## src/rtl/mem_arbiter_if.sv

```systemverilog
// Bus bundle between the fetch port, the data port, the unified memory and the arbiter.
// The arbiter takes the slave view; the core and memory side takes the master view.
interface mem_arbiter_if;
    // Fetch port
    logic        if_req;
    logic [31:0] if_addr;
    logic        if_gnt;
    logic        if_rvalid;
    logic [31:0] if_rdata;
    // Data port
    logic        dm_req;
    logic        dm_we;
    logic [31:0] dm_addr;
    logic [31:0] dm_wdata;
    logic [2:0]  dm_ctr;
    logic        dm_gnt;
    logic        dm_rvalid;
    logic [31:0] dm_rdata;
    // Unified memory
    logic        mem_en;
    logic        mem_we;
    logic [31:0] mem_addr;
    logic [31:0] mem_wdata;
    logic [2:0]  mem_ctr;
    logic [31:0] mem_rdata;
    logic        mem_ready;
    // Pipeline status
    logic        stall;
    logic        bus_err;

    modport slave (
        input  if_req, if_addr,
        output if_gnt, if_rvalid, if_rdata,
        input  dm_req, dm_we, dm_addr, dm_wdata, dm_ctr,
        output dm_gnt, dm_rvalid, dm_rdata,
        output mem_en, mem_we, mem_addr, mem_wdata, mem_ctr,
        input  mem_rdata, mem_ready,
        output stall, bus_err
    );

    modport master (
        output if_req, if_addr,
        input  if_gnt, if_rvalid, if_rdata,
        output dm_req, dm_we, dm_addr, dm_wdata, dm_ctr,
        input  dm_gnt, dm_rvalid, dm_rdata,
        input  mem_en, mem_we, mem_addr, mem_wdata, mem_ctr,
        output mem_rdata, mem_ready,
        input  stall, bus_err
    );
endinterface

```

## src/rtl/mem_arbiter.sv

```systemverilog
// Two-port (fetch/data) arbiter in front of a single-outstanding unified memory.
// Data wins by default; after FAIR_MAX back-to-back data grants with a fetch waiting,
// the fetch is served. A memory access that sees no mem_ready for TIMEOUT cycles is
// aborted and reported through bus_err together with the owner's rvalid.
module mem_arbiter #(
    parameter int unsigned TIMEOUT  = 15,
    parameter int unsigned FAIR_MAX = 2
) (
    input  logic          i_clock,
    input  logic          i_reset,
    mem_arbiter_if.slave  bus
);

    typedef enum logic [1:0] {StIdle, StBusyIf, StBusyDm, StResp} state_e;

    localparam logic [7:0] TimeoutLast = 8'(TIMEOUT - 1);
    localparam logic [7:0] FairMax     = 8'(FAIR_MAX);

    state_e      r_state, w_state_d;
    logic [7:0]  r_fair_cnt, w_fair_cnt_d;
    logic [7:0]  r_wait_cnt, w_wait_cnt_d;
    logic        r_owner_dm;
    logic        r_err;
    logic        r_cmd_we;
    logic [31:0] r_cmd_addr;
    logic [31:0] r_cmd_wdata;
    logic [2:0]  r_cmd_ctr;
    logic [31:0] r_if_rdata;
    logic [31:0] r_dm_rdata;

    logic        w_grant_if;
    logic        w_grant_dm;
    logic        w_grant;
    logic        w_resp_load;
    logic        w_resp_err;
    logic        w_busy;
    logic        w_sel_we;
    logic [31:0] w_sel_addr;
    logic [31:0] w_sel_wdata;
    logic [2:0]  w_sel_ctr;
    logic [31:0] w_resp_data;

    assign w_grant = w_grant_if | w_grant_dm;
    assign w_busy  = (r_state == StBusyIf) || (r_state == StBusyDm);

    // Arbitration, fairness counter, wait counter and next state.
    always_comb begin
        w_state_d    = r_state;
        w_fair_cnt_d = r_fair_cnt;
        w_wait_cnt_d = r_wait_cnt;
        w_grant_if   = 1'b0;
        w_grant_dm   = 1'b0;
        w_resp_load  = 1'b0;
        w_resp_err   = 1'b0;
        case (r_state)
            StIdle: begin
                w_wait_cnt_d = 8'd0;
                // Requests seen while reset is high are never granted.
                if (!i_reset) begin
                    if (bus.if_req && (!bus.dm_req || (r_fair_cnt == FairMax))) begin
                        w_grant_if   = 1'b1;
                        w_state_d    = StBusyIf;
                        w_fair_cnt_d = 8'd0;
                    end else if (bus.dm_req) begin
                        w_grant_dm = 1'b1;
                        w_state_d  = StBusyDm;
                        if (!bus.if_req) begin
                            w_fair_cnt_d = 8'd0;
                        end else if (r_fair_cnt != FairMax) begin
                            w_fair_cnt_d = r_fair_cnt + 8'd1;
                        end
                    end
                end
            end
            StBusyIf, StBusyDm: begin
                w_wait_cnt_d = r_wait_cnt + 8'd1;
                if (bus.mem_ready) begin
                    w_state_d   = StResp;
                    w_resp_load = 1'b1;
                end else if (r_wait_cnt == TimeoutLast) begin
                    w_state_d   = StResp;
                    w_resp_load = 1'b1;
                    w_resp_err  = 1'b1;
                end
            end
            StResp: begin
                w_wait_cnt_d = 8'd0;
                w_state_d    = StIdle;
            end
            default: begin
                w_state_d = StIdle;
            end
        endcase
    end

    // Command selected by the winning port; fetches are always word reads.
    always_comb begin
        w_sel_we    = 1'b0;
        w_sel_addr  = bus.if_addr;
        w_sel_wdata = 32'd0;
        w_sel_ctr   = 3'b000;
        if (w_grant_dm) begin
            w_sel_we    = bus.dm_we;
            w_sel_addr  = bus.dm_addr;
            w_sel_wdata = bus.dm_wdata;
            w_sel_ctr   = bus.dm_ctr;
        end
    end

    // Aborted accesses return zero data.
    assign w_resp_data = w_resp_err ? 32'd0 : bus.mem_rdata;

    // State, counters, latched command and per-port read data.
    always_ff @(posedge i_clock) begin
        if (i_reset) begin
            r_state     <= StIdle;
            r_fair_cnt  <= 8'd0;
            r_wait_cnt  <= 8'd0;
            r_owner_dm  <= 1'b0;
            r_err       <= 1'b0;
            r_cmd_we    <= 1'b0;
            r_cmd_addr  <= 32'd0;
            r_cmd_wdata <= 32'd0;
            r_cmd_ctr   <= 3'b000;
            r_if_rdata  <= 32'd0;
            r_dm_rdata  <= 32'd0;
        end else begin
            r_state    <= w_state_d;
            r_fair_cnt <= w_fair_cnt_d;
            r_wait_cnt <= w_wait_cnt_d;
            if (w_grant) begin
                r_owner_dm  <= w_grant_dm;
                r_err       <= 1'b0;
                r_cmd_we    <= w_sel_we;
                r_cmd_addr  <= w_sel_addr;
                r_cmd_wdata <= w_sel_wdata;
                r_cmd_ctr   <= w_sel_ctr;
            end
            if (w_resp_load) begin
                r_err <= w_resp_err;
                if (r_owner_dm) begin
                    r_dm_rdata <= r_cmd_we ? 32'd0 : w_resp_data;
                end else begin
                    r_if_rdata <= w_resp_data;
                end
            end
        end
    end

    // Port outputs: the command is driven straight through on the mem_en cycle, then
    // from the latched copy so it stays stable until completion.
    always_comb begin
        bus.if_gnt    = w_grant_if;
        bus.dm_gnt    = w_grant_dm;
        bus.mem_en    = w_grant;
        bus.mem_we    = w_grant ? w_sel_we    : r_cmd_we;
        bus.mem_addr  = w_grant ? w_sel_addr  : r_cmd_addr;
        bus.mem_wdata = w_grant ? w_sel_wdata : r_cmd_wdata;
        bus.mem_ctr   = w_grant ? w_sel_ctr   : r_cmd_ctr;
        bus.if_rvalid = !i_reset && (r_state == StResp) && !r_owner_dm;
        bus.dm_rvalid = !i_reset && (r_state == StResp) && r_owner_dm;
        bus.bus_err   = !i_reset && (r_state == StResp) && r_err;
        bus.if_rdata  = r_if_rdata;
        bus.dm_rdata  = r_dm_rdata;
        bus.stall     = !i_reset && ((bus.if_req && !w_grant_if) ||
                                     (bus.dm_req && !w_grant_dm) || w_busy);
    end

endmodule
```

## src/flat_wrapper.sv

```systemverilog
// flat-port wrapper written by rule: the top's interface ports become plain ports
module mem_arbiter_flat 
#(
    parameter int unsigned TIMEOUT  = 15,
    parameter int unsigned FAIR_MAX = 2
)
  (i_clock, i_reset, bus_if_req, bus_if_addr, bus_if_gnt, bus_if_rvalid, bus_if_rdata, bus_dm_req, bus_dm_we, bus_dm_addr, bus_dm_wdata, bus_dm_ctr, bus_dm_gnt, bus_dm_rvalid, bus_dm_rdata, bus_mem_en, bus_mem_we, bus_mem_addr, bus_mem_wdata, bus_mem_ctr, bus_mem_rdata, bus_mem_ready, bus_stall, bus_bus_err);
  mem_arbiter_if bus_i ();
  input  logic i_clock;
  input  logic i_reset;
  input wire logic [$bits(bus_i.if_req)-1:0] bus_if_req;
  input wire logic [$bits(bus_i.if_addr)-1:0] bus_if_addr;
  output wire logic [$bits(bus_i.if_gnt)-1:0] bus_if_gnt;
  output wire logic [$bits(bus_i.if_rvalid)-1:0] bus_if_rvalid;
  output wire logic [$bits(bus_i.if_rdata)-1:0] bus_if_rdata;
  input wire logic [$bits(bus_i.dm_req)-1:0] bus_dm_req;
  input wire logic [$bits(bus_i.dm_we)-1:0] bus_dm_we;
  input wire logic [$bits(bus_i.dm_addr)-1:0] bus_dm_addr;
  input wire logic [$bits(bus_i.dm_wdata)-1:0] bus_dm_wdata;
  input wire logic [$bits(bus_i.dm_ctr)-1:0] bus_dm_ctr;
  output wire logic [$bits(bus_i.dm_gnt)-1:0] bus_dm_gnt;
  output wire logic [$bits(bus_i.dm_rvalid)-1:0] bus_dm_rvalid;
  output wire logic [$bits(bus_i.dm_rdata)-1:0] bus_dm_rdata;
  output wire logic [$bits(bus_i.mem_en)-1:0] bus_mem_en;
  output wire logic [$bits(bus_i.mem_we)-1:0] bus_mem_we;
  output wire logic [$bits(bus_i.mem_addr)-1:0] bus_mem_addr;
  output wire logic [$bits(bus_i.mem_wdata)-1:0] bus_mem_wdata;
  output wire logic [$bits(bus_i.mem_ctr)-1:0] bus_mem_ctr;
  input wire logic [$bits(bus_i.mem_rdata)-1:0] bus_mem_rdata;
  input wire logic [$bits(bus_i.mem_ready)-1:0] bus_mem_ready;
  output wire logic [$bits(bus_i.stall)-1:0] bus_stall;
  output wire logic [$bits(bus_i.bus_err)-1:0] bus_bus_err;
  assign bus_i.if_req = bus_if_req;
  assign bus_i.if_addr = bus_if_addr;
  assign bus_if_gnt = bus_i.if_gnt;
  assign bus_if_rvalid = bus_i.if_rvalid;
  assign bus_if_rdata = bus_i.if_rdata;
  assign bus_i.dm_req = bus_dm_req;
  assign bus_i.dm_we = bus_dm_we;
  assign bus_i.dm_addr = bus_dm_addr;
  assign bus_i.dm_wdata = bus_dm_wdata;
  assign bus_i.dm_ctr = bus_dm_ctr;
  assign bus_dm_gnt = bus_i.dm_gnt;
  assign bus_dm_rvalid = bus_i.dm_rvalid;
  assign bus_dm_rdata = bus_i.dm_rdata;
  assign bus_mem_en = bus_i.mem_en;
  assign bus_mem_we = bus_i.mem_we;
  assign bus_mem_addr = bus_i.mem_addr;
  assign bus_mem_wdata = bus_i.mem_wdata;
  assign bus_mem_ctr = bus_i.mem_ctr;
  assign bus_i.mem_rdata = bus_mem_rdata;
  assign bus_i.mem_ready = bus_mem_ready;
  assign bus_stall = bus_i.stall;
  assign bus_bus_err = bus_i.bus_err;
  mem_arbiter #(.TIMEOUT(TIMEOUT), .FAIR_MAX(FAIR_MAX)) u_core (.i_clock(i_clock), .i_reset(i_reset), .bus(bus_i));
endmodule
```

## config.mk

```make
export PLATFORM = ihp-sg13g2
export DESIGN_NAME = mem_arbiter_flat
export DESIGN_NICKNAME = d
export VERILOG_FILES = /design/src/rtl/mem_arbiter_if.sv /design/src/rtl/mem_arbiter.sv /design/src/flat_wrapper.sv
export SDC_FILE = /design/constraint.sdc
export NUM_CORES = 1
export LEC_CHECK = 0
export BUFFER_PORTS_ARGS = -buffer_cell sg13g2_buf_4
export CORE_UTILIZATION = 52
export DETAILED_ROUTE_END_ITERATION = 10
export GPL_ROUTABILITY_DRIVEN = 0
export HOLD_SLACK_MARGIN = 0.12
export PLACE_DENSITY_LB_ADDON = 0.05
export SYNTH_ARGS = -nofsm -noshare
export SYNTH_HDL_FRONTEND = slang
export SYNTH_SLANG_ARGS = --single-unit
```

## constraint.sdc

```tcl
create_clock -name i_clock -period 1.4 [get_ports i_clock]
set_input_delay 0.07 -clock i_clock [delete_from_list [all_inputs] [get_ports i_clock]]
set_output_delay 0.07 -clock i_clock [all_outputs]
set_load 0.05 [all_outputs]
```

==> impl_metrics.toml, run 1 <==
[run_status]
status = "complete, but fails checks"
violations = "fanout limit, setup timing"

[critical_path]
startpoint_type = "flip-flop"
arrival_ns = 1.76
slowest_stage = "dfrbpq_1"
critPathCaptureType = "primary output"
crit_family = "buffers and inverters"
cp_common_cell = "buf_2"
cp.depth = 10
crit_fanout = 7
max_stage_delay_ns = 0.20
worst-r2r-setup-slack_ns = -0.05
cp-startpoint = "u_core.r_fair_cnt[1]"
path_cells = "nor2b_1 > nand4_1 > buf_2 > and4_2 > buf_8 > buf_16 > buf_2 > a22oi_1 > o21ai_1 > buf_4"
reg2reg_depth = 10
r2r_end = "u_core.r_cmd_addr[6]"
worst_ep_required_time_ns = 1.33
endpoint = "bus_mem_addr[27]"
r2r_start = "u_core.r_fair_cnt[1]"
worstSetupPathType = "flip-flop to primary output"
cp.buffers_inverters = 5

[pwr]
max-vdd-ir-drop_v = 0.0136
p_total_w = 0.0143
powerDensity_nw_per_um2 = 607
power_leakage_nw = 428

[global_route]
gr-usage-metal2 = 0.405
metal3_usage = 0.198
grt_max_degree = 17
busiest_layer = "Metal2"
use_metal4 = 0.0158
grt-ovfl-total = 0
antenna_found_initial = 0
grt_pass1_wl_mm = 64.6
track_usage = 0.148
grt_pass1_vias = 8515

[layout]
multiInputGateArea_um2 = 5100
syn_to_final_growth_pct = 75.5
final_common_cell = "buf_4"
utilization = 0.927
layout_common_cells = "276 x buf_4, 152 x tiehi, 147 x dfrbpq_1"
regArea_um2 = 7460
antenna_cells = 0
layout.nets = 1584
nFillCells = 547
stdcell_count = 1453
post_route_cells_drive_above_1_share = 0.304

[yosys]
syn_area_um2 = 13400
ys_types = 33
syn_avg_cell_area_um2 = 17.6
syn_inst = 762
ys_warn_count = 1
ys_seq_area_frac = 0.556
ys_seq_elements = 152

[floorplan]
chipHeight_um = 196
start_util = 0.528
tap_cells = 0
rows = 42
die_area_um2 = 38200
core_um2 = 25400
die_w_um = 196
ioPinCount = 276

[clock_network]
clock_latency_ns = 0.38
cts.sinks = 152
htreeDepth = 5
numCtsBuffers = 49
cts_root_buffer = "buf_8"
clockBufferDepth = 3
cts_tree = "built"
clkSlewWorstSetupHoldPaths_ns = 0.03

[placed_design]
dp_cells = 1225
place_hpwl_mm = 26.1
port_buffers = 275

[route]
drc = 0
viasPerCell = 6.36
first_pass_iters = 5
num_vias = 9235
drt_iter0_markers = 1085
antenna_left = 0
wirelength_mm = 50.5
wire_per_inst_um = 34.7

[sta]
period_needed_ns = 1.83
drv_fanout = 1
hold_viol_final = 0
final-setup-viol-count = 73
period_share = 1.31
setup_ws_ns = -0.433
finalMaxSlewViolations = 0
skew_ns = 0.0109
max_freq_ghz = 0.546
worst_pin_slew_ns = 0.320
rsz0062_at_grt = "true"
max_slew_margin = 0.872

[flow_run]
cap_violations = 0

[hold_path]
min_from = "bus_dm_req"
hp-class = "input pin to flip-flop"
==> worst min-delay path by stage <==
stage                                        to  slack [ns]  depth (start not counted)
after global placement             u_core.r_err        0.25                          2
after CTS                  u_core.r_fair_cnt[4]        0.14                          5
after detailed placement           u_core.r_err        0.25                          2
after global routing          u_core.r_state[0]        0.24                          4
after floorplan                    u_core.r_err        0.16                          1
final                     u_core.r_cmd_addr[29]        0.23                          6
==> power breakdown <==
part	switching [W]	total, W	internal [W]
registers	0.000132	0.00641	0.00627
clock network	0.00162	0.00502	0.00341
logic	0.00163	0.00286	0.00123
==> synth_stat cells <==
master    number  share of area
buf_1         34          0.018
dfrbpq_1     152           0.56
buf_8          5         0.0088
nor3_1         5         0.0034
nand4_1        5         0.0041
and3_1         6         0.0057
xor2_1         9         0.0097
buf_16         2         0.0068
o21ai_1       67          0.045
nor4_1         1        0.00081
nor2_1        59          0.032
nand3b_1       1        0.00095
a221oi_1       1         0.0011
or2_1          2         0.0014
tiehi          1        0.00054
a21oi_1        8         0.0054
and2_1        69          0.047
inv_1         39          0.016
nand2b_1       3         0.0020
and4_1         1         0.0011
nand3_1        6         0.0041
nor2_2         1        0.00081
nor2b_1        3         0.0020
a21o_1        65          0.062
nor3_2         2         0.0024
xnor2_1        5         0.0054
inv_2          1        0.00054
a22oi_1      137           0.11
or2_2          1        0.00081
nand2_2        1        0.00081
nand2_1       42          0.023
buf_4          8         0.0087
buf_2         20          0.014
==> cells by family after synthesis <==
kind of cell / after synthesis / synth area share
and+or+nand+nor: 208 / 0.132
other: 1 / 0.000542
DFF: 152 / 0.556
AOI/OAI and AO/OA: 278 / 0.224
xor gates and xnor gates: 14 / 0.0152
buffers and inverters: 109 / 0.0726
==> routing by layer <==
layer / wire length (µm) / vias up / part of all wire
Metal5: 110 / - / 0.0022
Metal4: 6320 / 21 / 0.13
Metal3: 18600 / 767 / 0.37
Metal2: 25400 / 4406 / 0.50
Metal1: - / 4041 / -
==> per-stage QoR <==
step | cell area (µm²) | worst slack, ns | setup TNS [ns] | hold WS (ns)
2_1_floorplan | 14600 | 0.0163 | 0 | 0.156
3_3_place_gp | 18700 | 0.0397 | 0 | 0.248
3_5_place_dp | 18700 | -0.0135 | -0.0135 | 0.248
4_1_cts | 23000 | -0.235 | -14.28 | 0.138
5_1_grt | 23500 | -0.494 | -28.90 | 0.244
6_report | 23500 | -0.433 | -20.99 | 0.233
==> cell type report <==
| cell class | count | area share |
|---|---|---|
| clock buffers | 49 | 0.0639 |
| clock inverters | 8 | 0.00185 |
| inverters | 40 | 0.0100 |
| multi-input cells | 500 | 0.217 |
| flip-flops and latches | 152 | 0.317 |
| tie cells | 152 | 0.0469 |
| repair buffers | 552 | 0.344 |
==> worst register-to-register path: cells and delay by family, from the launching register on <==
family	cells	stage delay [ns]
buf+inv	5	0.47
simple gates	3	0.42
compound gates	2	0.23
flops	1	0.20
==> state kept, by name (all words and copies together) (netlist names) <==
signal / cells
u_core.r_cmd_ctr: 3
u_core.r_owner_dm: 1
u_core.r_wait_cnt: 8
u_core.bus.dm_rdata: 32
u_core.r_cmd_we: 1
u_core.r_fair_cnt: 8
u_core.r_cmd_wdata: 32
u_core.r_state: 2
u_core.r_cmd_addr: 32
u_core.bus.if_rdata: 32
u_core.r_err: 1
==> timing repair <==
action	4_1_cts	5_1_grt
gates resized for setup	72	58
pin swaps	44	56
hold buffers	138	1
setup buffers	17	22
hold endpoints to repair	143	7
setup endpoints to repair	70	179
(Power assumes the default switching activity.)
==> run 2: changes to the inputs <==
- ABC_AREA: unset -> 1
- CORE_UTILIZATION: 52 -> 54
- CTS_BUF_LIST: unset -> sg13g2_buf_8
==> run 2 against run 1 <==
Against the previous run:
- the flow still finishes with violations (fanout limit, setup timing)
- fmax increased by 8.9%
- cell count increased by 17%
- setup slack improved by 0.15 ns
- register-to-register slack got worse by 0.16 ns
- routed wire length increased by 30%
- clock-buffer cell count unchanged
- combinational power increased by 85%
- critical path type unchanged
==> impl_metrics.toml, run 2 <==
[sta]
setup_ws_ns = -0.282
finalMaxSlewViolations = 0
max_slew_margin = 0.888
hold_viol_final = 0
max_freq_ghz = 0.594
final-setup-viol-count = 125
period_share = 1.20
drv_fanout = 1
worst_pin_slew_ns = 0.282
period_needed_ns = 1.68
skew_ns = 0.0121
rsz0062_at_grt = "true"

[yosys]
ys_seq_elements = 152
synth-compound-area-share = 0.119
yosysMostFrequentCell = "nand2_1"
yosysTopAreaCell = "dfrbpq_1"
ys_types = 27
syn_avg_cell_area_um2 = 15.6
yosys-top-cells-count = "169 x nand2_1, 152 x dfrbpq_1, 115 x nor2_1"
syn_inst = 969
synth_top_area_frac = 0.492
synthSimpleGateAreaFrac = 0.293
syn_area_um2 = 15100
synthTopCellsByArea = "dfrbpq_1 49%, nand2_1 8.1%, nor3_2 6.9%"
ys_seq_area_frac = 0.492
muxShareOfSynthArea = 0
ys_warn_count = 1
synthXorXnorAreaFrac = 0
synth_comb_area_leader = "simple AND/OR/NAND/NOR gates"
ys.flop_type = "dfrbpq_1"

[critical_path]
worst_ep_required_time_ns = 1.33
worstSetupPathType = "flip-flop to primary output"
r2r_start = "u_core.r_fair_cnt[4]"
r2r_end = "u_core.r_state[1]"
arrival_ns = 1.61
startpoint_type = "flip-flop"
reg2reg_depth = 16
critPathCaptureType = "primary output"
worst-r2r-setup-slack_ns = -0.21
crit_fanout = 8

[clock_network]
cts_root_buffer = "buf_8"
htreeDepth = 5
clockBufferDepth = 3
cts_tree = "built"
clock_latency_ns = 0.31
clkSlewWorstSetupHoldPaths_ns = 0.03
numCtsBuffers = 49
cts.sinks = 152

[run_status]
violations = "fanout limit, setup timing"
status = "complete, but fails checks"

[route]
wire_per_inst_um = 38.5
top_layer_used = "Metal5"
wl_metal2_mm = 31.1
drc = 0
viasPerCell = 6.64
antenna_left = 0
first_pass_iters = 5
route.metal3.wl_mm = 23.1
wirelength_mm = 65.8
wl_metal4_mm = 11.5
drt_iter0_markers = 1549
num_vias = 11300

[hold_path]
hp-class = "input pin to flip-flop"
hold_path_end = "u_core.r_cmd_addr[20]"
min_from = "bus_if_addr[20]"
whs_path_depth = 6

[layout]
layout_common_cells = "217 x buf_4, 152 x tiehi, 143 x buf_8"
post_route_cells_drive_above_1_share = 0.432
nFillCells = 453
final_common_cell = "buf_4"
regArea_um2 = 7460
utilization = 0.954
layout.nets = 1838
fin_area_um2 = 25900
antenna_cells = 0
multiInputGateArea_um2 = 6840
stdcell_count = 1707
syn_to_final_growth_pct = 71.2

[pwr]
max-vdd-ir-drop_v = 0.0104
power_leakage_nw = 443
powerDensity_nw_per_um2 = 627
p_total_w = 0.0162

[floorplan]
rows = 43
ioPinCount = 276
die_area_um2 = 41000
core_um2 = 27200
chipHeight_um = 202
tap_cells = 0
start_util = 0.557
die_w_um = 202

[placed_design]
dp_cells = 1449
place_hpwl_mm = 28.0
placed_area_um2 = 20400
port_buffers = 275

[global_route]
grt_max_degree = 17
grt-ovfl-total = 0
grt_pass1_vias = 10300
grt_pass1_wl_mm = 81.8
antenna_found_initial = 0
track_usage = 0.177

[flow_run]
cap_violations = 0
-- run 2: cell types whose count changed after synthesis, moves of 24 or more --
cell	previous run	this run
a21o_1	65	0
a21oi_1	8	86
a21oi_2	0	24
a22oi_1	137	2
and2_1	69	32
inv_1	39	86
nand2_1	42	169
nand2_2	1	29
nor2_1	59	115
nor2_2	1	44
nor3_2	2	64
-- run 2: cell type report --
class,instances,area share
multi-input cells,663,0.264
inverters,93,0.0215
flip-flops and latches,152,0.288
repair buffers,590,0.338
clock inverters,8,0.00168
tie cells,152,0.0426
clock buffers,49,0.0446
-- run 2: routing by layer --
| layer | GRT usage | vias up |
|---|---|---|
| Metal1 | - | 4544 |
| Metal2 | 0.487 | 5533 |
| Metal3 | 0.221 | 1237 |
| Metal4 | 0.0370 | 20 |
| Metal5 | 0 | - |
-- run 2: report_power, final --
part / switching, W / total, W / internal, W
Combinational: 0.00306 / 0.00530 / 0.00224
Clock: 0.00164 / 0.00423 / 0.00258
Sequential: 0.000200 / 0.00672 / 0.00652
Total: 0.00490 / 0.0162 / 0.0113
-- run 2: logic make-up (layout without fill, tap and decap cells) --
logic type,count (synthesis),count (layout)
buf+inv,153,740
flops,152,152
other cells,1,152
simple gates,479,479
compound gates,184,184
-- run 2: worst max path at each step --
stage / to / cells past startpoint / slack [ns] / from
detailed placement: bus_mem_wdata[27] / 13 / -0.04 / u_core.r_fair_cnt[3]
floorplan: bus_mem_addr[10] / 12 / 0.11 / u_core.r_fair_cnt[4]
global placement: bus_mem_wdata[26] / 13 / 0.05 / u_core.r_fair_cnt[2]
global route: bus_mem_we / 15 / -0.38 / u_core.r_fair_cnt[4]
CTS: bus_mem_wdata[17] / 15 / -0.11 / u_core.r_fair_cnt[3]
finish: bus_mem_we / 15 / -0.28 / u_core.r_fair_cnt[4]
-- run 2: what timing repair did --
action / 4_1_cts / 5_1_grt
pin swaps: 38 / 33
hold buffers: 114 / 1
hold endpoints to repair: 135 / 1
setup buffers: 81 / 32
gates cloned: 0 / 0
setup endpoints to repair: 70 / 167
gates resized for setup: 236 / 86
-- run 2: metrics by stage --
step	hold slack [ns]	setup TNS [ns]	setup slack (ns)
after floorplan	0.180	0	0.105
after global placement	0.248	0	0.0476
after detailed placement	0.249	-0.156	-0.0394
after CTS	0.00274	-5.47	-0.114
after global routing	0.136	-29.55	-0.379
final	0.150	-18.62	-0.282
-- run 2: worst max-delay path, cell delays in order, from the launching register on --
cell and delay, ns:
dfrbpq_2 0.21, inv_4 0.04, nand2_2 0.04, nor2_2 0.04
nand2_2 0.04, nand2_2 0.06, nand2_2 0.04, nand3_1 0.10
buf_1 0.11, nor2_2 0.10, buf_8 0.12, buf_1 0.09
buf_8 0.09, nand2_2 0.06, nand2_2 0.05, buf_8 0.10
==> run 3: changes to the inputs <==
- ABC_AREA: 1 -> unset
- CORE_UTILIZATION: 54 -> 53
==> run 3 against run 2 <==
Against the previous run:
- the flow still finishes with violations (fanout limit, setup timing)
- clock-buffer cell count unchanged
- register-to-register slack improved by 0.03 ns
- critical path depth is 6 lower
- core utilization increased by 2.5 points
- setup slack worse by 0.12 ns
- largest power group unchanged
- cell area down 7.2%
- die area shrank 8.1%
- worst hold slack gained 0.11 ns
- non-clock buffer count is 8 lower
- global-route usage shrank 1.0 points
- via count decreased by 6.0%
- sequential power is 4.3% lower
==> impl_metrics.toml, run 3 (synthesis gave the netlist of run 1 again) <==
[global_route]
grt_pass1_wl_mm = 70.1
grt_pass1_vias = 8958
grt-ovfl-total = 0
grt_max_degree = 17
antenna_found_initial = 0
track_usage = 0.167

[floorplan]
start_util = 0.546
ioPinCount = 276
core_um2 = 24500
tap_cells = 0
chipHeight_um = 194
rows = 41
die_w_um = 194
die_area_um2 = 37700

[route]
viasPerCell = 7.19
wirelength_mm = 62.4
drc = 0
drt_iter0_markers = 1894
first_pass_iters = 5
num_vias = 10700
antenna_left = 0
wire_per_inst_um = 42.0

[critical_path]
r2r_end = "u_core.r_cmd_addr[27]"
worstSetupPathType = "flip-flop to primary output"
worst_ep_required_time_ns = 1.33
crit_fanout = 7
critPathCaptureType = "primary output"
r2r_start = "u_core.r_state[0]"
startpoint_type = "flip-flop"
worst-r2r-setup-slack_ns = -0.18
reg2reg_depth = 9
arrival_ns = 1.74

[flow_run]
cap_violations = 0

[sta]
rsz0062_at_grt = "true"
hold_viol_final = 0
finalMaxSlewViolations = 0
fin_setup_tns_ns = -23.30
period_needed_ns = 1.81
max_freq_ghz = 0.554
period_share = 1.29
skew_ns = 0.0150
worst_pin_slew_ns = 0.265
max_slew_margin = 0.894
final-setup-viol-count = 149
drv_fanout = 1
setup_ws_ns = -0.406

[pwr]
power_leakage_nw = 415
max-vdd-ir-drop_v = 0.0124
powerDensity_nw_per_um2 = 576
p_total_w = 0.0138

[layout]
stdcell_count = 1483
layout_common_cells = "264 x buf_4, 152 x tiehi, 147 x dfrbpq_1"
post_route_cells_drive_above_1_share = 0.316
antenna_cells = 0
utilization = 0.979
syn_to_final_growth_pct = 79.3
layout.nets = 1614
final_common_cell = "buf_4"

[clock_network]
cts_root_buffer = "buf_8"
numCtsBuffers = 49
clockBufferDepth = 3
htreeDepth = 5
clkSlewWorstSetupHoldPaths_ns = 0.03
cts_tree = "built"
cts.sinks = 152
clock_latency_ns = 0.32

[hold_path]
min_from = "i_reset"
whs_path_depth = 5
hp-class = "input pin to flip-flop"
hold_path_end = "u_core.r_wait_cnt[7]"

[placed_design]
dp_cells = 1237
port_buffers = 275
place_hpwl_mm = 26.6
dp_slack_ns = -0.116

[run_status]
status = "complete, but fails checks"
violations = "fanout limit, setup timing"
-- run 3: area by class of cell --
class / count / area (µm²)
tie: 152 / 1100
clock inverter: 8 / 43.5
timing repair buffer: 582 / 8890
clock buffer: 49 / 1160
fill: 180 / 513
inverter: 40 / 241
sequential: 152 / 7460
multi-input combinational: 500 / 5150
-- run 3: repair_timing --
action / CTS / global route
hold buffers: 136 / 1
pin swaps: 60 / 75
setup buffers: 26 / 38
resized for setup: 117 / 97
setup endpoints to repair: 77 / 199
hold endpoints to repair: 137 / 1
-- run 3: worst max path at each step --
stage | start | endpoint | cells after the start
finish | u_core.r_fair_cnt[5] | bus_mem_addr[0] | 9
global route | u_core.r_fair_cnt[5] | bus_mem_addr[11] | 9
CTS | u_core.r_fair_cnt[4] | bus_mem_addr[12] | 9
detailed placement | u_core.r_fair_cnt[3] | bus_mem_addr[26] | 9
global placement | u_core.r_fair_cnt[3] | bus_mem_addr[25] | 8
floorplan | u_core.r_state[1] | bus_mem_addr[22] | 9
-- run 3: power by group --
group          total, W  internal, W  switching, W
Clock           0.00423      0.00258       0.00165
Combinational   0.00318      0.00138       0.00180
Sequential      0.00643      0.00627      0.000162
Total            0.0138       0.0102       0.00360
-- run 3: per-stage QoR --
stage	area (µm²)	hold WS, ns
CTS	23100	0.164
finish	24000	0.264
floorplan	14600	0.156
global placement	18700	0.255
global route	24000	0.240
detailed placement	18700	0.259
-- run 3: worst max-delay path: stages (launching register included) --
cell and delay (ns):
dfrbpq_2 0.20, nor4_2 0.18, nand4_1 0.17, buf_1 0.12
nand3_1 0.08, buf_8 0.12, buf_1 0.09, nand2_2 0.06
o21ai_1 0.23, buf_8 0.17
-- run 3: per-layer routing --
metal | part of all wire | wire length [µm] | track usage
Metal5 | 0.0024 | 148 | 0
Metal4 | 0.20 | 12600 | 0.0277
Metal3 | 0.34 | 21300 | 0.209
Metal2 | 0.46 | 28400 | 0.461
